The PDK used here is IHP SG13G2 with a modified .lib file: the timing, capacitance and power values were changed, while the .lef, .gds and wire RC files are unchanged. All results below are for the modified .lib, and differ from what the original PDK gives.

[config.mk]
export PLATFORM = ihp-sg13g2
export DESIGN_NAME = ctrol_movrana
export DESIGN_NICKNAME = d
export VERILOG_FILES = /design/src/rtl/ranas_pkg.sv /design/src/rtl/ranas_paso_sat.sv /design/src/rtl/ctrol_movrana.sv
export SDC_FILE = /design/constraint.sdc
export NUM_CORES = 1
export LEC_CHECK = 0
export BUFFER_PORTS_ARGS = -buffer_cell sg13g2_buf_2
export CAP_MARGIN = 0
export CORE_MARGIN = 18
export CORE_UTILIZATION = 50
export DETAILED_ROUTE_END_ITERATION = 6
export GPL_TIMING_DRIVEN = 0
export HOLD_SLACK_MARGIN = 0.08
export LIB_FILES = /design/modified/sg13g2_stdcell_typ_1p20V_25C.lib
export PLACE_DENSITY_LB_ADDON = 0.1
export SLEW_MARGIN = 20
export SYNTH_ARGS = -nofsm -noshare
export SYNTH_HDL_FRONTEND = slang
export SYNTH_HIERARCHICAL = 1
export SYNTH_SLANG_ARGS = --single-unit
[constraint.sdc]
create_clock -name CIR_CLOCK_50 -period 1.35 [get_ports CIR_CLOCK_50]
set_input_delay 0.27 -clock CIR_CLOCK_50 [delete_from_list [all_inputs] [get_ports CIR_CLOCK_50]]
set_output_delay 0.27 -clock CIR_CLOCK_50 [all_outputs]
set_load 0.02 [all_outputs]
[src/rtl/ranas_pkg.sv]
// Shared encodings and constants for the frog movement logic.
package ranas_pkg;

   typedef enum logic [1:0] {
      INICIO        = 2'b00,
      LIBRE         = 2'b01,
      ESPERA_SUELTA = 2'b10
   } estado_rana_t;

   typedef enum logic [1:0] {
      DIR_NADA = 2'b00,
      DIR_INC  = 2'b01,
      DIR_DEC  = 2'b10
   } dir_t;

   localparam logic [2:0] ESTADO_JUGANDO = 3'b111;
   localparam logic [2:0] POSY_META      = 3'd7;

   localparam int POSX_INI_DEF = 3;
   localparam int POSY_INI_DEF = 0;
   localparam int POSX_MAX_DEF = 7;

endpackage

[src/rtl/ranas_paso_sat.sv]
// One-step coordinate update clamped to 0..max_i; cambio_o flags a real change.
module ranas_paso_sat
   import ranas_pkg::*;
#(
   parameter int W = 3
) (
   input  logic [W-1:0] pos_i,
   input  dir_t         dir_i,
   input  logic [W-1:0] max_i,
   output logic [W-1:0] pos_o,
   output logic         cambio_o
);

   always_comb begin
      pos_o    = pos_i;
      cambio_o = 1'b0;
      case (dir_i)
         DIR_INC: begin
            if (pos_i < max_i) begin
               pos_o    = pos_i + 1'b1;
               cambio_o = 1'b1;
            end
         end
         DIR_DEC: begin
            if (pos_i != '0) begin
               pos_o    = pos_i - 1'b1;
               cambio_o = 1'b1;
            end
         end
         default: ;
      endcase
   end

endmodule

[src/rtl/ctrol_movrana.sv]
// Frog position register and movement FSM with release holdoff.
// Optional auto-repeat of a held single button: define RANA_AUTOREPEAT_EN.
module ctrol_movrana
   import ranas_pkg::*;
#(
   parameter int DATAWIDTH_ESTADO = 3,
   parameter int DATAWIDTH_POS    = 3,
   parameter int POSX_INI         = POSX_INI_DEF,
   parameter int POSY_INI         = POSY_INI_DEF,
   parameter int POSX_MAX         = POSX_MAX_DEF,
   parameter int HOLDOFF_CYCLES   = 500000,
   parameter int REPEAT_CYCLES    = 12500000
) (
   input  logic                        CIR_CLOCK_50,
   input  logic                        CIR_RESET,
   input  logic                        CIR_RANA_INI_IN,
   input  logic [DATAWIDTH_ESTADO-1:0] CIR_ESTADO_IN,
   input  logic                        CIR_BTN_UP_IN,
   input  logic                        CIR_BTN_DOWN_IN,
   input  logic                        CIR_BTN_LEFT_IN,
   input  logic                        CIR_BTN_RIGHT_IN,
   output logic [DATAWIDTH_POS-1:0]    CIR_POSX_OUT,
   output logic [DATAWIDTH_POS-1:0]    CIR_POSY_OUT,
   output logic                        CIR_MOVIO_OUT
);

   localparam int CNT_W = (HOLDOFF_CYCLES > 1) ? $clog2(HOLDOFF_CYCLES) : 1;
   localparam logic [CNT_W-1:0]         CNT_FIN = CNT_W'(HOLDOFF_CYCLES - 1);
   localparam logic [DATAWIDTH_POS-1:0] X_INI   = DATAWIDTH_POS'(POSX_INI);
   localparam logic [DATAWIDTH_POS-1:0] Y_INI   = DATAWIDTH_POS'(POSY_INI);
   localparam logic [DATAWIDTH_POS-1:0] X_MAX   = DATAWIDTH_POS'(POSX_MAX);
   localparam logic [DATAWIDTH_POS-1:0] Y_MAX   = DATAWIDTH_POS'(POSY_META);

   if (HOLDOFF_CYCLES < 1 || REPEAT_CYCLES < 1) begin : g_param_err
      $error("ctrol_movrana: HOLDOFF_CYCLES and REPEAT_CYCLES must be >= 1");
   end

   estado_rana_t             state_q, state_d;
   logic [DATAWIDTH_POS-1:0] posx_q, posx_d, posy_q, posy_d;
   logic [DATAWIDTH_POS-1:0] posx_sat, posy_sat;
   logic                     movio_q, movio_d;
   logic [CNT_W-1:0]         cnt_q, cnt_d;
   logic                     cambio_x, cambio_y, cambio, any, jugando, meta;
   logic [3:0]               btns;
   dir_t                     dir_x, dir_y;

   assign btns    = {CIR_BTN_UP_IN, CIR_BTN_DOWN_IN, CIR_BTN_LEFT_IN, CIR_BTN_RIGHT_IN};
   assign any     = |btns;
   assign jugando = (CIR_ESTADO_IN == DATAWIDTH_ESTADO'(ESTADO_JUGANDO));
   assign meta    = (posy_q == Y_MAX);
   assign cambio  = cambio_x | cambio_y;

   // Only the highest-priority pressed button produces a direction.
   always_comb begin
      dir_x = DIR_NADA;
      dir_y = DIR_NADA;
      if (CIR_BTN_UP_IN)        dir_y = DIR_INC;
      else if (CIR_BTN_DOWN_IN) dir_y = DIR_DEC;
      else if (CIR_BTN_LEFT_IN) dir_x = DIR_DEC;
      else if (CIR_BTN_RIGHT_IN) dir_x = DIR_INC;
   end

   ranas_paso_sat #(.W(DATAWIDTH_POS)) u_paso_x (
      .pos_i(posx_q), .dir_i(dir_x), .max_i(X_MAX), .pos_o(posx_sat), .cambio_o(cambio_x)
   );

   ranas_paso_sat #(.W(DATAWIDTH_POS)) u_paso_y (
      .pos_i(posy_q), .dir_i(dir_y), .max_i(Y_MAX), .pos_o(posy_sat), .cambio_o(cambio_y)
   );

`ifdef RANA_AUTOREPEAT_EN
   localparam int REP_W = (REPEAT_CYCLES > 1) ? $clog2(REPEAT_CYCLES) : 1;
   localparam logic [REP_W-1:0] REP_FIN = REP_W'(REPEAT_CYCLES - 1);
   logic [REP_W-1:0] rep_q, rep_d;
   logic             arm_q, arm_d;
   logic [3:0]       btn_q;
`endif

   always_comb begin
      state_d = state_q;
      posx_d  = posx_q;
      posy_d  = posy_q;
      movio_d = 1'b0;
      cnt_d   = cnt_q;
`ifdef RANA_AUTOREPEAT_EN
      rep_d   = '0;
      arm_d   = arm_q;
`endif
      if (CIR_RANA_INI_IN) begin
         state_d = INICIO;
         posx_d  = X_INI;
         posy_d  = Y_INI;
         cnt_d   = '0;
`ifdef RANA_AUTOREPEAT_EN
         arm_d   = 1'b0;
`endif
      end else begin
         case (state_q)
            INICIO: begin
               cnt_d = '0;
`ifdef RANA_AUTOREPEAT_EN
               arm_d = 1'b0;
`endif
               // A button still held when play resumes must be released first.
               if (jugando) state_d = any ? ESPERA_SUELTA : LIBRE;
            end
            LIBRE: begin
               if (!jugando) begin
                  state_d = INICIO;
               end else if (any && !meta) begin
                  posx_d  = posx_sat;
                  posy_d  = posy_sat;
                  movio_d = cambio;
                  cnt_d   = '0;
                  state_d = ESPERA_SUELTA;
`ifdef RANA_AUTOREPEAT_EN
                  arm_d   = 1'b1;
`endif
               end
            end
            ESPERA_SUELTA: begin
               if (!jugando) begin
                  state_d = INICIO;
                  cnt_d   = '0;
               end else begin
                  if (any) begin
                     cnt_d = '0;
                  end else if (cnt_q == CNT_FIN) begin
                     state_d = LIBRE;
                     cnt_d   = '0;
                  end else begin
                     cnt_d = cnt_q + 1'b1;
                  end
`ifdef RANA_AUTOREPEAT_EN
                  if (arm_q && $onehot(btns) && (btns == btn_q)) begin
                     if (rep_q == REP_FIN) begin
                        if (!meta) begin
                           posx_d  = posx_sat;
                           posy_d  = posy_sat;
                           movio_d = cambio;
                        end
                     end else begin
                        rep_d = rep_q + 1'b1;
                     end
                  end else begin
                     arm_d = 1'b0;
                  end
`endif
               end
            end
            default: state_d = INICIO;
         endcase
      end
   end

   always_ff @(posedge CIR_CLOCK_50) begin
      if (CIR_RESET) begin
         state_q <= INICIO;
         posx_q  <= X_INI;
         posy_q  <= Y_INI;
         movio_q <= 1'b0;
         cnt_q   <= '0;
`ifdef RANA_AUTOREPEAT_EN
         rep_q   <= '0;
         arm_q   <= 1'b0;
         btn_q   <= '0;
`endif
      end else begin
         state_q <= state_d;
         posx_q  <= posx_d;
         posy_q  <= posy_d;
         movio_q <= movio_d;
         cnt_q   <= cnt_d;
`ifdef RANA_AUTOREPEAT_EN
         rep_q   <= rep_d;
         arm_q   <= arm_d;
         btn_q   <= btns;
`endif
      end
   end

   assign CIR_POSX_OUT  = posx_q;
   assign CIR_POSY_OUT  = posy_q;
   assign CIR_MOVIO_OUT = movio_q;

endmodule

[ihp-sg13g2_excerpts/config.mk]
# Excerpt of ihp-sg13g2/config.mk
# A value set with ?= is a default, which the design's own settings replace.
export DONT_USE_CELLS += \
sg13g2_lgcp_1 \
sg13g2_sighold \
sg13g2_slgcp_1 \
sg13g2_dfrbp_2
export MIN_ROUTING_LAYER    ?= Metal2
export MAX_ROUTING_LAYER    ?= Metal5
[ihp-sg13g2_excerpts/tech.lef]
# Excerpt of ihp-sg13g2/lef/sg13g2_tech.lef
LAYER Metal1
  TYPE ROUTING ;
  DIRECTION HORIZONTAL ;
  PITCH 0.42 ;
  WIDTH 0.16 ;
END Metal1
LAYER Metal2
  TYPE ROUTING ;
  DIRECTION VERTICAL ;
  PITCH 0.48 ;
  WIDTH 0.20 ;
END Metal2
LAYER Metal3
  TYPE ROUTING ;
  DIRECTION HORIZONTAL ;
  PITCH 0.42 ;
  WIDTH 0.20 ;
END Metal3
LAYER Metal4
  TYPE ROUTING ;
  DIRECTION VERTICAL ;
  PITCH 0.48 ;
  WIDTH 0.20 ;
END Metal4
LAYER Metal5
  TYPE ROUTING ;
  DIRECTION HORIZONTAL ;
  PITCH 0.42 ;
  WIDTH 0.20 ;
END Metal5
# Excerpt of ihp-sg13g2/lef/sg13g2_stdcell.lef
SITE CoreSite
  CLASS CORE ;
  SIZE 0.48 BY 3.78 ;
END CoreSite
[ihp-sg13g2_excerpts/setRC.tcl]
# Excerpt of ihp-sg13g2/setRC.tcl
# Resistance in kohm and capacitance in pF, per um of wire. Final timing uses extracted values instead.
set_layer_rc -layer Metal2 -resistance 2.53519E-03 -capacitance 1.69121E-04
set_layer_rc -layer Metal3 -resistance 1.54329E-03 -capacitance 1.82832E-04
set_layer_rc -layer Metal4 -resistance 6.31424E-04 -capacitance 1.66454E-04
set_layer_rc -layer Metal5 -resistance 6.84051E-04 -capacitance 8.57431E-05
set_wire_rc -signal -resistance 2.07259E-03 -capacitance 1.73072E-04
set_wire_rc -clock -resistance 2.48603E-03 -capacitance 1.44812E-04
[ihp-sg13g2_excerpts/modified/cells.lib]
/* Modified .lib (not the original IHP SG13G2 values) */
/* Excerpt of the modified library that the flow read. Cells: for some kinds of gate, the type with
   the most total area after synthesis of run 1. Some cells of the worst setup path after synthesis
   of run 1 are included. Some of that path's arcs have their delay table, with only the index
   points near the path's slews and loads. Where several tables fit an arc's edges, the slowest sets
   its delay; tables that set no delay on this path are left out. The other tables are samples, cut
   to their first index points. Other cells, attributes and tables are omitted. */
/* /design/modified/sg13g2_stdcell_typ_1p20V_25C.lib (modified) */
library (sg13g2_stdcell_typ_1p20V_25C) {
  delay_model : table_lookup;
  capacitive_load_unit (1,pf);
  leakage_power_unit : "1pW";
  time_unit : "1ns";
  voltage_unit : "1V";
  nom_voltage : 1.2;
  power_lut_template (POWER_7x7ds1) {
    variable_1 : input_transition_time;
    variable_2 : total_output_net_capacitance;
  }
  lu_table_template (TIMING_DELAY_7x7ds1) {
    variable_1 : input_net_transition;
    variable_2 : total_output_net_capacitance;
  }
  power_lut_template (passive_POWER_7x1ds1) {
    variable_1 : input_transition_time;
  }
  cell (sg13g2_a21oi_1) {
    area : 9.072;
    cell_leakage_power : 180.874;
    pin (Y) {
      direction : "output";
      function : "!((A1*A2)+B1)";
      timing () {
        related_pin : "B1";
        timing_sense : negative_unate;
        timing_type : combinational;
        when : "(A1 * !A2)";
        cell_rise (TIMING_DELAY_7x7ds1) {
          index_1 ("0.0186, 0.0966");
          index_2 ("0.001, 0.0234, 0.039");
          values ( \
            "0.0331888, 0.133412, 0.201345", \
            "0.0536057, 0.159839, 0.227959" \
          );
        }
      }
      internal_power () {
        related_pin : "B1";
        rise_power (POWER_7x7ds1) {
          index_1 ("0.0186, 0.0966, 0.174");
          index_2 ("0.001, 0.0234, 0.039");
          values ( \
            "0.00119058, 0.00142813, 0.00140621", \
            "0.00115902, 0.00129601, 0.0013215", \
            "0.00124078, 0.00125537, 0.00128696" \
          );
        }
      }
    }
    pin (A1) {
      direction : "input";
      capacitance : 0.00440032;
    }
    pin (A2) {
      direction : "input";
      capacitance : 0.00445226;
    }
    pin (B1) {
      direction : "input";
      capacitance : 0.0042023;
    }
  }
  cell (sg13g2_and3_1) {
    area : 12.7008;
    cell_leakage_power : 398.921;
    pin (X) {
      direction : "output";
      function : "(A*B*C)";
      timing () {
        related_pin : "A";
        timing_sense : positive_unate;
        timing_type : combinational;
        cell_rise (TIMING_DELAY_7x7ds1) {
          index_1 ("0.0186, 0.0966");
          index_2 ("0.001, 0.0234");
          values ( \
            "0.0854054, 0.157233", \
            "0.115615, 0.187927" \
          );
        }
      }
    }
    pin (A) {
      direction : "input";
      capacitance : 0.00309358;
    }
    pin (B) {
      direction : "input";
      capacitance : 0.00306758;
    }
    pin (C) {
      direction : "input";
      capacitance : 0.00307743;
    }
  }
  cell (sg13g2_buf_1) {
    area : 7.2576;
    cell_leakage_power : 174.301;
    pin (X) {
      direction : "output";
      function : "A";
      timing () {
        related_pin : "A";
        timing_sense : positive_unate;
        timing_type : combinational;
        cell_rise (TIMING_DELAY_7x7ds1) {
          index_1 ("0.0186, 0.0966, 0.174");
          index_2 ("0.001, 0.0234, 0.039");
          values ( \
            "0.0497009, 0.115315, 0.158891", \
            "0.0829743, 0.149228, 0.192875", \
            "0.103788, 0.170779, 0.214343" \
          );
        }
      }
    }
    pin (A) {
      direction : "input";
      capacitance : 0.0026029;
    }
  }
  cell (sg13g2_dfrbpq_1) {
    area : 48.9888;
    cell_leakage_power : 1291.61;
    pin (Q) {
      direction : "output";
      function : "IQ";
      timing () {
        related_pin : "CLK";
        timing_sense : non_unate;
        timing_type : rising_edge;
        cell_rise (TIMING_DELAY_7x7ds1) {
          index_1 ("0.0186, 0.0966");
          index_2 ("0.001, 0.0234, 0.039");
          values ( \
            "0.134428, 0.190538, 0.22779", \
            "0.166739, 0.223344, 0.260695" \
          );
        }
      }
    }
    pin (CLK) {
      direction : "input";
      capacitance : 0.00315744;
      internal_power () {
        rise_power (passive_POWER_7x1ds1) {
          index_1 ("0.0186, 0.0966");
          values ( \
            "0.00662808, 0.0063963" \
          );
        }
      }
    }
    pin (D) {
      direction : "input";
      capacitance : 0.00161837;
    }
    pin (RESET_B) {
      direction : "input";
      capacitance : 0.00579879;
    }
    ff (IQ,IQN) {
      clear : "RESET_B'";
      clocked_on : "CLK";
      next_state : "D";
    }
  }
  cell (sg13g2_inv_1) {
    area : 5.4432;
    cell_leakage_power : 148.058;
    pin (Y) {
      direction : "output";
      function : "!(A)";
      timing () {
        related_pin : "A";
        timing_sense : negative_unate;
        timing_type : combinational;
        cell_rise (TIMING_DELAY_7x7ds1) {
          index_1 ("0.0186, 0.0966");
          index_2 ("0.001, 0.0234");
          values ( \
            "0.0228268, 0.0942356", \
            "0.0442151, 0.141391" \
          );
        }
      }
    }
    pin (A) {
      direction : "input";
      capacitance : 0.00424383;
    }
  }
  cell (sg13g2_nand2_1) {
    area : 7.2576;
    cell_leakage_power : 117.806;
    pin (Y) {
      direction : "output";
      function : "!(A*B)";
    }
    pin (A) {
      direction : "input";
      capacitance : 0.00383829;
    }
    pin (B) {
      direction : "input";
      capacitance : 0.0039609;
    }
  }
  cell (sg13g2_nand4_1) {
    area : 10.8864;
    pin (Y) {
      direction : "output";
      function : "!(A*B*C*D)";
      timing () {
        related_pin : "D";
        timing_sense : negative_unate;
        timing_type : combinational;
        cell_fall (TIMING_DELAY_7x7ds1) {
          index_1 ("0.0186, 0.0966");
          index_2 ("0.001, 0.0234");
          values ( \
            "0.0730015, 0.229583", \
            "0.0957387, 0.255187" \
          );
        }
      }
    }
    pin (A) {
      direction : "input";
      capacitance : 0.00381847;
    }
    pin (B) {
      direction : "input";
      capacitance : 0.00400375;
    }
    pin (C) {
      direction : "input";
      capacitance : 0.00402866;
    }
    pin (D) {
      direction : "input";
      capacitance : 0.00398912;
    }
  }
  cell (sg13g2_nor2b_1) {
    area : 9.072;
    cell_leakage_power : 216.228;
    pin (Y) {
      direction : "output";
      function : "!(A+!B_N)";
      timing () {
        related_pin : "B_N";
        timing_sense : positive_unate;
        timing_type : combinational;
        cell_rise (TIMING_DELAY_7x7ds1) {
          index_1 ("0.174, 0.3294, 0.6408");
          index_2 ("0.001, 0.0234");
          values ( \
            "0.0901622, 0.183695", \
            "0.111939, 0.206037", \
            "0.141771, 0.238085" \
          );
        }
      }
    }
    pin (A) {
      direction : "input";
      capacitance : 0.00406364;
    }
    pin (B_N) {
      direction : "input";
      capacitance : 0.00314964;
    }
  }
  cell (sg13g2_nor4_1) {
    area : 10.8864;
    pin (Y) {
      direction : "output";
      function : "!(A+B+C+D)";
      timing () {
        related_pin : "A";
        timing_sense : negative_unate;
        timing_type : combinational;
        cell_rise (TIMING_DELAY_7x7ds1) {
          index_1 ("0.0186, 0.0966");
          index_2 ("0.001, 0.0234, 0.039");
          values ( \
            "0.0822677, 0.271647, 0.401839", \
            "0.100224, 0.290158, 0.420679" \
          );
        }
      }
    }
    pin (A) {
      direction : "input";
      capacitance : 0.00415158;
    }
    pin (B) {
      direction : "input";
      capacitance : 0.00417417;
    }
    pin (C) {
      direction : "input";
      capacitance : 0.00413154;
    }
    pin (D) {
      direction : "input";
      capacitance : 0.0039373;
    }
  }
  cell (sg13g2_o21ai_1) {
    area : 9.072;
    cell_leakage_power : 167.165;
    pin (Y) {
      direction : "output";
      function : "!((A1+A2)*B1)";
      timing () {
        related_pin : "A1";
        timing_sense : negative_unate;
        timing_type : combinational;
        cell_rise (TIMING_DELAY_7x7ds1) {
          index_1 ("0.0186, 0.0966");
          index_2 ("0.001, 0.0234, 0.039");
          values ( \
            "0.0481259, 0.161011, 0.238308", \
            "0.0686508, 0.184343, 0.261844" \
          );
        }
      }
      internal_power () {
        related_pin : "B1";
        rise_power (POWER_7x7ds1) {
          index_1 ("0.0186, 0.0966, 0.174");
          index_2 ("0.001, 0.0234");
          values ( \
            "0.00103568, 0.00134975", \
            "0.000941892, 0.00120541", \
            "0.00103257, 0.00111695" \
          );
        }
      }
    }
    pin (A1) {
      direction : "input";
      capacitance : 0.00404586;
    }
    pin (A2) {
      direction : "input";
      capacitance : 0.00400872;
    }
    pin (B1) {
      direction : "input";
      capacitance : 0.00385156;
    }
  }
  cell (sg13g2_or2_1) {
    area : 9.072;
    pin (X) {
      direction : "output";
      function : "(A+B)";
      timing () {
        related_pin : "B";
        timing_sense : positive_unate;
        timing_type : combinational;
        cell_rise (TIMING_DELAY_7x7ds1) {
          index_1 ("0.0186, 0.0966");
          index_2 ("0.001, 0.0234, 0.039");
          values ( \
            "0.0600193, 0.135488, 0.185312", \
            "0.0993193, 0.17559, 0.225583" \
          );
        }
      }
    }
    pin (A) {
      direction : "input";
      capacitance : 0.00306125;
    }
    pin (B) {
      direction : "input";
      capacitance : 0.00284843;
    }
  }
  cell (sg13g2_or3_1) {
    area : 12.7008;
    cell_leakage_power : 251.161;
    pin (X) {
      direction : "output";
      function : "(A+B+C)";
    }
    pin (A) {
      direction : "input";
      capacitance : 0.00321685;
    }
    pin (B) {
      direction : "input";
      capacitance : 0.00313426;
    }
    pin (C) {
      direction : "input";
      capacitance : 0.00297982;
    }
  }
  cell (sg13g2_tiehi) {
    area : 7.2576;
    cell_leakage_power : 127.745;
    pin (L_HI) {
      direction : "output";
      function : "1";
    }
  }
}
(results with the modified .lib)
The excerpt's cells in the synthesized netlist of run 1:

Instances and area
* dfrbpq_1: number 28, total area 1371.7 um2
* a21oi_1: number 30, total area 272.2 um2
* o21ai_1: number 28, total area 254.0 um2
* nand2_1: number 33, total area 239.5 um2
* nor2b_1: number 15, total area 136.1 um2
* nand4_1: number 12, total area 130.6 um2
* or3_1: number 9, total area 114.3 um2
* nor4_1: number 8, total area 87.1 um2
* and3_1: number 6, total area 76.2 um2
* inv_1: number 14, total area 76.2 um2
* buf_1: number 7, total area 50.8 um2
* or2_1: number 5, total area 45.4 um2
* tiehi: number 1, total area 7.3 um2
* types not in the excerpt (16): number 89, total area 901.6 um2
* total: number 285, total area 3762.9 um2

Cell delays on the worst setup path before layout of run 1:

Ideal clock, no wire load.

* kind: input port to flip-flop
* arrival at the input port: 0.2700 ns

Arc by arc
* nor4_1: arc A -> Y, transitions fall -> rise, input slew 0.0000 ns, load 0.0290 pF, cell delay 0.3143 ns, arrival at the output 0.5843 ns
* nor2b_1: arc B_N -> Y, transitions rise -> rise, input slew 0.3779 ns, load 0.0114 pF, cell delay 0.1606 ns, arrival at the output 0.7449 ns
* nand4_1: arc D -> Y, transitions rise -> fall, input slew 0.0823 ns, load 0.0041 pF, cell delay 0.1136 ns, arrival at the output 0.8585 ns
* a21oi_1: arc B1 -> Y, transitions fall -> rise, input slew 0.0950 ns, load 0.0029 pF, cell delay 0.0622 ns, arrival at the output 0.9207 ns
* or2_1: arc B -> X, transitions rise -> rise, input slew 0.0478 ns, load 0.0039 pF, cell delay 0.0845 ns, arrival at the output 1.0053 ns
* nand2_1: arc A -> Y, transitions rise -> fall, input slew 0.0332 ns, load 0.0038 pF, cell delay 0.0410 ns, arrival at the output 1.0463 ns
* nand3_1: arc C -> Y, transitions fall -> rise, input slew 0.0388 ns, load 0.0016 pF, cell delay 0.0362 ns, arrival at the output 1.0824 ns

* arrival: 1.0824 ns
* required time: 1.2484 ns
* slack: 0.1660 ns

(results with the modified .lib)
==> reports/qor.csv, run 1 <==
stage,metric,value,unit
detailed_routing,drt.antenna.violating_nets,0,
critical_path,regToRegStartpoint,CIR_POSY_OUT[1],
hold_path,hold_start,cnt_q[18],
cts,numClockSinks,28,
timing,number_of_max_fanout_violations_in_the_final_report,0,
timing,fin_hold_ws,0.263,ns
critical_path,setup.worst_path.class,in -> reg,
flow_run,drv.max_cap_violation_count,0,
floorplan,start_util,0.524,
cts,cts_tree,done,
synthesis,sequential_share_of_the_synthesized_area,0.365,
timing,timing_worst_slew_pin_value,0.273,ns
grt,globalRouteOverflowTotal,0,
timing,report.final.hold_viol_count,0,
timing,final-setup-viol-count,0,
timing,grt_setup_unrepaired,false,
placement,hpwl,5.50,mm
critical_path,critical_path_arrival,1.36,ns
hold_path,hold_wc_path_type,reg -> reg,
power,power.density_cell_area,235,mW/mm^2
timing,post-route-min-period,1.27,ns
detailed_routing,routed_wl,7.12,mm
critical_path,worst_setup_path_end_kind,register,
placement,place.port_buffers,16,
critical_path,timing.critical_path.from_type,input pin,
timing,max_slew_violations,0,
power,p_total,1.05,mW
detailed_routing,drt_iter0_drc,102,
power,total_leakage_power,386,nW
floorplan,die_w,123,um
critical_path,crit_path_start,CIR_BTN_UP_IN,
detailed_routing,routedLengthmetal2,3.87,mm
cts,cts-hold-fix-buffers,0,
floorplan,top_level_ports,17,
critical_path,worst-r2r-setup-slack,0.08,ns
detailed_routing,post-route-drc-count,0,
grt,first_pass_grt_wire_length,11.9,mm
floorplan,rows,22,
finish,final_layout_size_suffix_gt1_frac,0.113,
grt,grt_pass1_vias,2076,
timing,worst_slew_margin_rel,0.891,
timing,setup_tns,0,ns
cts,insertion_delay,0.20,ns
synthesis,proportion_of_netlist_area_held_by_the_largest_area_contributor,0.365,
run_status,result_of_the_run,"complete, no violations",
detailed_routing,first_pass_drt_iterations,4,
synthesis,mappedNetlistArea,0.00376,sq mm
critical_path,crit_reg_reg_endpoint,cnt_q[17],
grt,grt_usage,0.0657,
synthesis,synthTopCellsByArea,"dfrbpq_1 (36%), a21oi_1 (7.2%), o21ai_1 (6.8%)",
synthesis,yosys_warnings,5,
critical_path,worstRegToRegCells,8,
cts,htreeDepth,2,
synthesis,synth_area_leader_cell,dfrbpq_1,
critical_path,timing.critical_path.to,cnt_q[17],
finish,layout-area-overhead-vs-synth,18.7,%
floorplan,num_tap_cells,0,
floorplan,chipHeight,123,um
detailed_routing,drt-wirelength-per-cell,19.7,um
cts,cts-root-to-sink-buffers,2,
timing,fin_skew,0.00273,ns
synthesis,syn_inst,285,
critical_path,worst_ep_required_time,1.44,ns
finish,fin_cells,362,
critical_path,cp_max_fo,8,
synthesis,yosys_register_bits,28,
timing,period_share,0.942,
detailed_routing,uppermost_signal_routing_layer_after_detailed_routing,Metal4,
power,vdd_ir_drop_max,4.01,mV
floorplan,fp.dieArea,0.0151,sq mm
synthesis,synth_cell_type_count,29,
detailed_routing,vias_per_cell,5.94,
cts,cts-buffers-inserted,5,
placement,post-place-cells,353,
finish,antenna_cells,0,
detailed_routing,metal4WireLength,249,um
floorplan,floorplan_core_area,0.00719,sq mm
timing,max_freq,786,MHz
grt,grt_antenna_before_repair,0,
finish,final_net_count,374,
detailed_routing,metal3RoutedLength,2.99,mm
detailed_routing,dr_total_vias,2149,
grt,grt_max_degree,9,
cts,clkSlewWorstSetupHoldPaths,0.05,ns
cts,clk_root_buffer_cell,buf_4,
placement,gp_congestion,0.440,
synthesis,syn_area_per_cell,13.2,sq um
-- registers in the layout, indices dropped and copies added, names as in the netlist --
| name | flops |
|---|---|
| CIR_POSX_OUT | 3 |
| CIR_MOVIO_OUT | 1 |
| state_q | 2 |
| cnt_q | 19 |
| CIR_POSY_OUT | 3 |
-- stage by stage --
step           cell area [sq um]  worst slack, ns   util
2_1_floorplan               4050            0.166      -
3_3_place_gp                4190           -0.116  0.583
3_5_place_dp                4290           -0.369  0.596
4_1_cts                     4380          0.00630  0.610
5_1_grt                     4470          0.00393  0.622
6_report                    4470           0.0780  0.622
-- kinds of logic (layout without fill, tap and decap cells) --
logic type / Yosys count / count (layout) / synth area share
simple gates: 162 / 162 / 0.412
compound gates: 70 / 70 / 0.181
flops: 28 / 28 / 0.365
buf+inv: 24 / 62 / 0.0410
other cells: 1 / 40 / 0.00193
-- synth_stat cells --
library cell	instances
a21o_1	3
a21oi_1	30
a21oi_2	1
a221oi_1	4
a22oi_1	4
and2_1	7
and3_1	6
and4_1	2
and4_2	1
buf_1	7
buf_2	3
dfrbpq_1	28
inv_1	14
nand2_1	33
nand2b_1	15
nand2b_2	2
nand3_1	12
nand3b_1	3
nand4_1	12
nor2_1	15
nor2b_1	15
nor3_1	13
nor4_1	8
nor4_2	2
o21ai_1	28
or2_1	5
or3_1	9
or4_1	2
tiehi	1
-- report_power, final --
group | internal [mW] | switching (mW)
sequential | 0.665 | 0.000518
clock | 0.118 | 0.185
combinational | 0.0219 | 0.0564
total | 0.805 | 0.242
-- cells in the final DEF (no fill, tap or decap), drive strengths merged --
cell    instances
nor2           15
nand3          12
and3            6
nand2b         17
o21ai          28
or3             9
nor2b          15
inv            14
a22oi           4
tiehi          40
dfrbpq         28
nand2          33
a221oi          4
nor3           13
and2            7
or2             5
nand4          12
nand3b          3
a21o            3
nor4           10
or4             2
a21oi          31
buf            48
and4            3
-- area by class of cell --
class | instances | area, sq um
tie cells | 40 | 290
fillers | 400 | 2720
plain buffers | 10 | 78.0
flip-flops and latches | 28 | 1370
inverters | 14 | 76.2
clock buffers | 5 | 72.6
repair buffers | 33 | 334
multi-input cells | 232 | 2240
-- routing by layer --
| layer | vias to the layer above | track usage |
|---|---|---|
| Metal4 | 0 | 0 |
| Metal2 | 947 | 0.168 |
| Metal3 | 45 | 0.103 |
| Metal5 | - | 0 |
| Metal1 | 1157 | - |
-- critical path: stages --
cell and delay [ns]:
buf_2 0.06, buf_1 0.11, nor4_2 0.20, nor4_2 0.09, buf_8 0.09, or3_1 0.21
buf_2 0.11, buf_2 0.13, a221oi_1 0.08
-- timing repair --
item,CTS,global route
gates resized for setup,9,8
pin swaps,1,2
endpoints found under the setup margin,16,14
setup buffers,0,4
-- how the worst min path moves through the flow --
stage | endpoint | slack, ns | cells past startpoint
after floorplan | cnt_q[18] | 0.23 | 2
after global placement | cnt_q[18] | 0.24 | 2
after detailed placement | cnt_q[18] | 0.25 | 2
after CTS | cnt_q[18] | 0.27 | 2
after global routing | cnt_q[18] | 0.28 | 2
final | cnt_q[18] | 0.26 | 2
(Power assumes the default switching activity.)
==> run 2: changes to the inputs <==
==> constraint.sdc (replaced) <==
create_clock -name CIR_CLOCK_50 -period 1.35 [get_ports CIR_CLOCK_50]
set_input_delay 0.135 -clock CIR_CLOCK_50 [delete_from_list [all_inputs] [get_ports CIR_CLOCK_50]]
set_output_delay 0.135 -clock CIR_CLOCK_50 [all_outputs]
set_load 0.02 [all_outputs]
(results with the modified .lib)
==> run 2 against run 1 <==
Power barely moved; critical path depth fell by 1; fmax fell by 0.15%; register-to-register slack barely moved; worst setup slack got worse by 0.0020 ns.
==> reports/qor.csv, run 2 (synthesis gave the netlist of run 1 again) <==
stage,metric,value,unit,change
detailed_routing,metal4WireLength,269,um,+8.0%
timing,post-route-min-period,1.27,ns,+0.00197 ns
timing,worst_slew_margin_rel,0.813,,-0.0779
timing,fin_skew,0.00231,ns,-0.000415 ns
critical_path,cp_max_fo,8,,unchanged
floorplan,start_util,0.524,,unchanged
detailed_routing,drt.antenna.violating_nets,0,,unchanged
run_status,result_of_the_run,"complete, no violations",,
detailed_routing,vias_per_cell,5.96,,+0.42%
hold_path,hold_wc_path_type,in -> reg,,
critical_path,cp.buffers_inverters,4,,-1
finish,layout-area-overhead-vs-synth,18.4,%,
timing,max_freq,785,MHz,-0.15%
cts,clk_root_buffer_cell,buf_4,,
grt,grt_max_degree,9,,unchanged
floorplan,num_tap_cells,0,,unchanged
timing,max_slew_violations,0,,unchanged
detailed_routing,drt_iter0_drc,89,,-13%
critical_path,cpPeakStageDelay,0.21,ns,about the same
placement,gp_congestion,0.440,,unchanged
critical_path,critical_path.slowest_cell,or3_1,,
finish,final_layout_size_suffix_gt1_frac,0.110,,-0.00276
critical_path,worst-r2r-setup-slack,0.08,ns,about the same
critical_path,worst_setup_path_end_kind,register,,
power,vdd_ir_drop_max,4.04,mV,+0.54%
grt,grt_pass1_vias,2077,,+0.048%
timing,setup_tns,0,ns,unchanged
finish,layout_common_cells,"tiehi (40), nand2_1 (33), a21oi_1 (30)",,
floorplan,chipHeight,123,um,unchanged
timing,final-setup-viol-count,0,,unchanged
floorplan,rows,22,,unchanged
placement,place.port_buffers,16,,unchanged
detailed_routing,drt-wirelength-per-cell,19.7,um,+0.37%
timing,grt_setup_unrepaired,false,,
finish,final_core_util,0.620,,-0.00151
timing,layout_setup_ws,0.0761,ns,-0.00197 ns
critical_path,worst_ep_required_time,1.44,ns,about the same
cts,cts-buffers-inserted,5,,unchanged
cts,insertion_delay,0.20,ns,about the same
timing,report.final.hold_viol_count,0,,unchanged
critical_path,timing.critical_path.from_type,register,,
detailed_routing,metal3RoutedLength,3.01,mm,+0.70%
cts,cts-root-to-sink-buffers,2,,unchanged
power,p_total,1.05,mW,about the same
timing,timing_worst_slew_pin_value,0.468,ns,+0.195 ns
power,power.density_cell_area,235,mW/mm^2,+0.15%
finish,design_area,0.00446,sq mm,-0.24%
placement,post-place-cells,353,,unchanged
finish,top_reg_by_flops,cnt_q,,
floorplan,top_level_ports,17,,unchanged
floorplan,fp.dieArea,0.0151,sq mm,unchanged
detailed_routing,post-route-drc-count,0,,unchanged
critical_path,critical_path_arrival,1.37,ns,about the same
grt,grt_antenna_before_repair,0,,unchanged
finish,final_net_count,374,,unchanged
finish,largest_register_ff_count,19,,unchanged
placement,post_dp_cell_area,0.00429,sq mm,unchanged
cts,htreeDepth,2,,unchanged
finish,fin_cells,362,,unchanged
timing,fin_hold_ws,0.162,ns,-0.100 ns
grt,globalRouteOverflowTotal,0,,unchanged
critical_path,setup.worst_path.class,reg -> reg,,
detailed_routing,dr_total_vias,2158,,+0.42%
finish,layout.cells.most_common,tiehi,,
power,total_leakage_power,387,nW,+0.18%
placement,place_worst_setup_slack,-0.234,ns,+0.135 ns
timing,period_share,0.944,,+0.00146
critical_path,crit_path_cell_trace,"buf_4, and3_2, nor4_2, buf_8, or3_1, buf_2, buf_2, a221oi_1",,
detailed_routing,routed_wl,7.14,mm,+0.37%
critical_path,worst_path_most_repeated_cell,buf_2,,
detailed_routing,routedLengthmetal2,3.86,mm,-0.44%
cts,numClockSinks,28,,unchanged
grt,first_pass_grt_wire_length,11.9,mm,unchanged
detailed_routing,first_pass_drt_iterations,4,,unchanged
placement,hpwl,5.50,mm,unchanged
floorplan,die_w,123,um,unchanged
floorplan,floorplan_core_area,0.00719,sq mm,unchanged
timing,number_of_max_fanout_violations_in_the_final_report,0,,unchanged
finish,antenna_cells,0,,unchanged
cts,clkSlewWorstSetupHoldPaths,0.05,ns,about the same
critical_path,worst_path_dominant_cell_family,buffers and inverters,,
cts,cts_tree,done,,
grt,grt_usage,0.0657,,unchanged
flow_run,drv.max_cap_violation_count,0,,unchanged
==> run 2: cell count changes in the layout (fill, tap and decap cells not counted) <==
cell    delta
nor4_2     -1
nor4_1     +1
==> run 2: power by group <==
group,switching (mW),total [mW],internal [mW]
Combinational,0.0556,0.0775,0.0218
Sequential,0.000518,0.665,0.665
Clock,0.185,0.304,0.118
==> run 2: layout make-up <==
type / instances / area (sq um)
timing repair buffer: 33 / 334
clock buffer: 5 / 72.6
buffer: 10 / 78.0
sequential: 28 / 1370
tie: 40 / 290
inverter: 14 / 76.2
multi-input combinational: 232 / 2230
fill: 401 / 2730
==> run 2: worst min-delay path, delay by kind of cell <==
family                 cells  cell delay [ns]
AO/OA/AOI/OAI              1             0.05
buffers and inverters      1             0.06
AND/OR/NAND/NOR            2             0.10
==> run 2: what timing repair did <==
item | 4_1_cts | 5_1_grt
resized for setup | 9 | 7
setup buffers | 0 | 4
pin swaps | 0 | 2
setup endpoints to repair | 16 | 12
hold buffers | 0 | 0
==> run 2: path summary, 6_finish.rpt <==
check / from / endpoint / cells after the start
worst max-delay path: CIR_POSY_OUT[1] / cnt_q[17] / 8
worst min-delay path: CIR_RANA_INI_IN / CIR_MOVIO_OUT / 4
worst max register to register: CIR_POSY_OUT[1] / cnt_q[17] / 8
worst min register to register: cnt_q[18] / cnt_q[18] / 2
==> run 2: metal layers <==
| metal | part of all wire | up-vias | track usage |
|---|---|---|---|
| Metal5 | 0 | - | 0 |
| Metal4 | 0.038 | 2 | 0 |
| Metal3 | 0.42 | 43 | 0.103 |
| Metal2 | 0.54 | 955 | 0.168 |
| Metal1 | - | 1158 | - |
==> run 3: changes to the inputs <==
--- a/config.mk
+++ b/config.mk
@@ -5,6 +5,7 @@
 export SDC_FILE = /design/constraint.sdc
 export NUM_CORES = 1
 export LEC_CHECK = 0
+export ABC_AREA = 1
 export BUFFER_PORTS_ARGS = -buffer_cell sg13g2_buf_2
 export CAP_MARGIN = 0
 export CORE_MARGIN = 18
(results with the modified .lib)
==> run 3 against run 2 <==
Count of clock-buffer cells in the layout unchanged; sequential power about the same; final cell count down 12%; critical endpoint is now cnt_q[18].
==> reports/qor.csv, run 3 <==
stage,metric,value,unit,change
critical_path,worst-r2r-setup-slack,0.13,ns,+0.06 ns
synthesis,synth_cell_type_count,25,,-14%
placement,post-place-cells,310,,-12%
cts,cts-buffers-inserted,5,,unchanged
timing,number_of_max_fanout_violations_in_the_final_report,0,,unchanged
critical_path,cp_max_fo,8,,unchanged
critical_path,regToRegStartpoint,CIR_POSY_OUT[0],,
critical_path,timing.critical_path.from_type,register,,
timing,period_share,0.903,,-0.0410
finish,layout_common_cells,"inv_1 (43), nor2_1 (38), tiehi (36)",,
synthesis,mappedNetlistArea,0.00324,sq mm,-14%
hold_path,hold_wc_path_type,in -> reg,,
detailed_routing,drt_iter0_drc,62,,-30%
timing,post-route-min-period,1.22,ns,-0.0554 ns
cts,htreeDepth,2,,unchanged
finish,antenna_cells,0,,unchanged
critical_path,worstRegToRegCells,12,,+4
detailed_routing,metal3RoutedLength,2.20,mm,-27%
grt,grt_antenna_before_repair,0,,unchanged
power,power.density_cell_area,275,mW/mm^2,+17%
timing,worst_slew_margin_rel,0.908,,+0.0949
power,p_clk_frac,0.285,,-0.005
synthesis,sequential_share_of_the_synthesized_area,0.424,,+0.0592
power,internal_power,0.804,mW,about the same
detailed_routing,drt-wirelength-per-cell,15.6,um,-21%
critical_path,cpPeakStageDelay,0.17,ns,-0.04 ns
timing,max_freq,821,MHz,+4.5%
detailed_routing,routed_wl,4.95,mm,-31%
synthesis,yosys.area_share.simple,0.363,,-0.0486
floorplan,fp.dieArea,0.0136,sq mm,-10%
finish,final_layout_size_suffix_gt1_frac,0.145,,+0.0342
critical_path,critical_path_arrival,1.31,ns,-0.06 ns
synthesis,ys_top_cells_by_count,"inv_1 (43), nor2_1 (38), dfrbpq_1 (28)",,
cts,numClockSinks,28,,unchanged
floorplan,die_w,116,um,-5.1%
detailed_routing,first_pass_drt_iterations,4,,unchanged
timing,fin_skew,0.00389,ns,+0.00157 ns
detailed_routing,routedLengthmetal2,2.69,mm,-30%
grt,globalRouteOverflowTotal,0,,unchanged
run_status,result_of_the_run,"complete, no violations",,
finish,top_reg_by_flops,cnt_q,,
critical_path,crit_path_cell_trace,"buf_4, nand3_1, nand2_2, nor2_1, nor2b_1, buf_8, buf_4, nor3_2, nand3_1, nor2_1, nor2_1, nor3_1",,
floorplan,start_util,0.509,,-0.0150
cts,insertion_delay,0.20,ns,about the same
synthesis,synth_compound_area_frac,0.107,,-0.0743
placement,place.port_buffers,16,,unchanged
synthesis,yosys_register_bits,28,,unchanged
floorplan,num_tap_cells,0,,unchanged
cts,cts-root-to-sink-buffers,2,,unchanged
placement,gp_congestion,0.478,,+8.4%
power,power_frac_comb,0.076,,+0.002
finish,layout.cells.most_common,inv_1,,
power,p_total,1.05,mW,about the same
flow_run,drv.max_cap_violation_count,0,,unchanged
critical_path,setup.worst_path.class,reg -> reg,,
timing,timing_worst_slew_pin_value,0.230,ns,-0.238 ns
hold_path,hold_start,CIR_ESTADO_IN[1],,
detailed_routing,dr_total_vias,1609,,-25%
detailed_routing,uppermost_signal_routing_layer_after_detailed_routing,Metal4,,
critical_path,critical_path.slowest_cell,dfrbpq_1,,
power,pwr-share-seq,0.639,,+0.003
placement,hpwl,3.93,mm,-29%
grt,first_pass_grt_wire_length,8.43,mm,-29%
synthesis,synthFlopType,dfrbpq_1,,
cts,cts_tree,done,,
grt,grt_pass1_vias,1614,,-22%
detailed_routing,metal4WireLength,65,um,-76%
timing,max_slew_violations,0,,unchanged
power,net-switching-power,0.241,mW,-0.13%
power,sw_frac_of_total,0.231,,about the same
finish,final_net_count,330,,-12%
timing,final-setup-viol-count,0,,unchanged
hold_path,hold-path-cell-count,5,,+1
synthesis,synth_area_leader_cell,dfrbpq_1,,
power,total_leakage_power,358,nW,-7.4%
detailed_routing,drt.antenna.violating_nets,0,,unchanged
synthesis,syn_inst,254,,-11%
floorplan,chipHeight,116,um,-5.1%
cts,clkSlewWorstSetupHoldPaths,0.05,ns,about the same
synthesis,yosysMostFrequentCell,inv_1,,
synthesis,synth_xor_xnor_area_share,0.00897,,+0.00897
synthesis,synthTopCellsByArea,"dfrbpq_1 (42%), nor2_1 (8.5%), inv_1 (7.2%)",,
power,vdd_ir_drop_max,1.92,mV,-53%
critical_path,crit_reg_reg_endpoint,cnt_q[18],,
critical_path,worst_ep_required_time,1.44,ns,about the same
synthesis,synth_comb_area_leader,simple AND/OR/NAND/NOR gates,,
detailed_routing,post-route-drc-count,0,,unchanged
finish,fin_cells,318,,-12%
floorplan,rows,21,,-4.5%
detailed_routing,vias_per_cell,5.06,,-15%
critical_path,worst_setup_path_end_kind,register,,
finish,largest_register_ff_count,19,,unchanged
cts,clk_root_buffer_cell,buf_4,,
finish,layout.filler_cells,377,,-6.0%
floorplan,floorplan_core_area,0.00636,sq mm,-11%
critical_path,worst_path_dominant_cell_family,simple AND/OR/NAND/NOR gates,,
synthesis,syn_area_per_cell,12.7,sq um,-3.5%
hold_path,worst_hold_path.endpoint,CIR_MOVIO_OUT,,
floorplan,top_level_ports,17,,unchanged
synthesis,yosys_warnings,5,,unchanged
timing,report.final.hold_viol_count,0,,unchanged
critical_path,worst_path_most_repeated_cell,nor2_1,,
cts,cts-hold-fix-buffers,0,,unchanged
grt,grt_usage,0.0521,,-0.0136
finish,layout-area-overhead-vs-synth,17.5,%,
synthesis,proportion_of_netlist_area_held_by_the_largest_area_contributor,0.424,,+0.0592
grt,grt_max_degree,9,,unchanged
critical_path,cp.buffers_inverters,3,,-1
synthesis,synth_mux_area_frac,0,,unchanged
run 3: cell count changes after synthesis, sizes merged, moves of 9 or more:
cell    before  now
nor3        13   23
a21oi       31   16
o21ai       28   16
inv         14   49
nor2        15   42
nand4       12    2
nand2b      17    5
or3          9    0
run 3: worst reg2reg max path, stage delays in order (launching register included):
cell and delay, ns:
dfrbpq_1 0.17, buf_4 0.10, nand3_1 0.06, nand2_2 0.06, nor2_1 0.05, nor2b_1 0.05, buf_8 0.08, buf_4 0.10
nor3_2 0.10, nand3_1 0.16, nor2_1 0.10, nor2_1 0.03, nor3_1 0.05
run 3: worst max-delay path by stage:
| stage | from | to | slack [ns] | depth (start not counted) |
|---|---|---|---|---|
| 6_report | CIR_POSY_OUT[0] | cnt_q[18] | 0.13 | 12 |
| 5_1_grt | CIR_POSY_OUT[0] | cnt_q[18] | -0.0003 | 12 |
| 4_1_cts | CIR_POSY_OUT[0] | cnt_q[18] | 0.03 | 12 |
| 3_5_place_dp | CIR_POSY_OUT[0] | cnt_q[16] | -0.12 | 10 |
| 3_3_place_gp | CIR_BTN_UP_IN | cnt_q[6] | 0.13 | 11 |
| 2_1_floorplan | CIR_POSY_OUT[0] | cnt_q[10] | 0.29 | 10 |
run 3: cell type report:
type	instances	area, sq um	share of cell area
Multi-Input combinational cell	174	1560	0.409
Sequential cell	28	1370	0.361
Inverter	49	278	0.0730
Tie cell	36	261	0.0687
Timing Repair Buffer	24	232	0.0611
Clock buffer	5	72.6	0.0191
Buffer	2	30.8	0.00811
run 3: per-layer routing:
metal,global-route usage,vias to the layer above
Metal1,-,926
Metal2,0.128,671
Metal3,0.0858,12
Metal4,0,0
Metal5,0,-
run 3: power groups by stage:
stage | registers (mW) | logic, mW | clock network [mW]
global route | 0.667 | 0.0919 | 0.341
CTS | 0.668 | 0.0775 | 0.309
finish | 0.668 | 0.0799 | 0.298
floorplan | 0.678 | 0.0562 | 0
global placement | 0.678 | 0.0743 | 0
detailed placement | 0.678 | 0.0767 | 0
run 3: kinds of logic after synthesis:
group / after synthesis
xor gates and xnor gates: 2
other: 1
buffers and inverters: 51
AOI/OAI and AO/OA: 35
DFF: 28
and+or+nand+nor: 137
run 3: through the flow:
| step | setup WS [ns] | TNS, ns | area (sq um) | util | hold WS, ns |
|---|---|---|---|---|---|
| 2_1_floorplan | 0.293 | 0 | 3490 | - | 0.234 |
| 3_3_place_gp | 0.127 | 0 | 3640 | 0.571 | 0.247 |
| 3_5_place_dp | -0.119 | -0.870 | 3670 | 0.577 | 0.252 |
| 4_1_cts | 0.0303 | 0 | 3770 | 0.593 | 0.191 |
| 5_1_grt | -0.000300 | -0.000300 | 3800 | 0.598 | 0.214 |
| 6_report | 0.131 | 0 | 3800 | 0.598 | 0.199 |
run 3: timing repair:
item,4_1_cts,5_1_grt
pin swaps,2,3
setup endpoints to repair,12,6
setup buffers,1,2
gates resized for setup,4,3
cloned,0,0
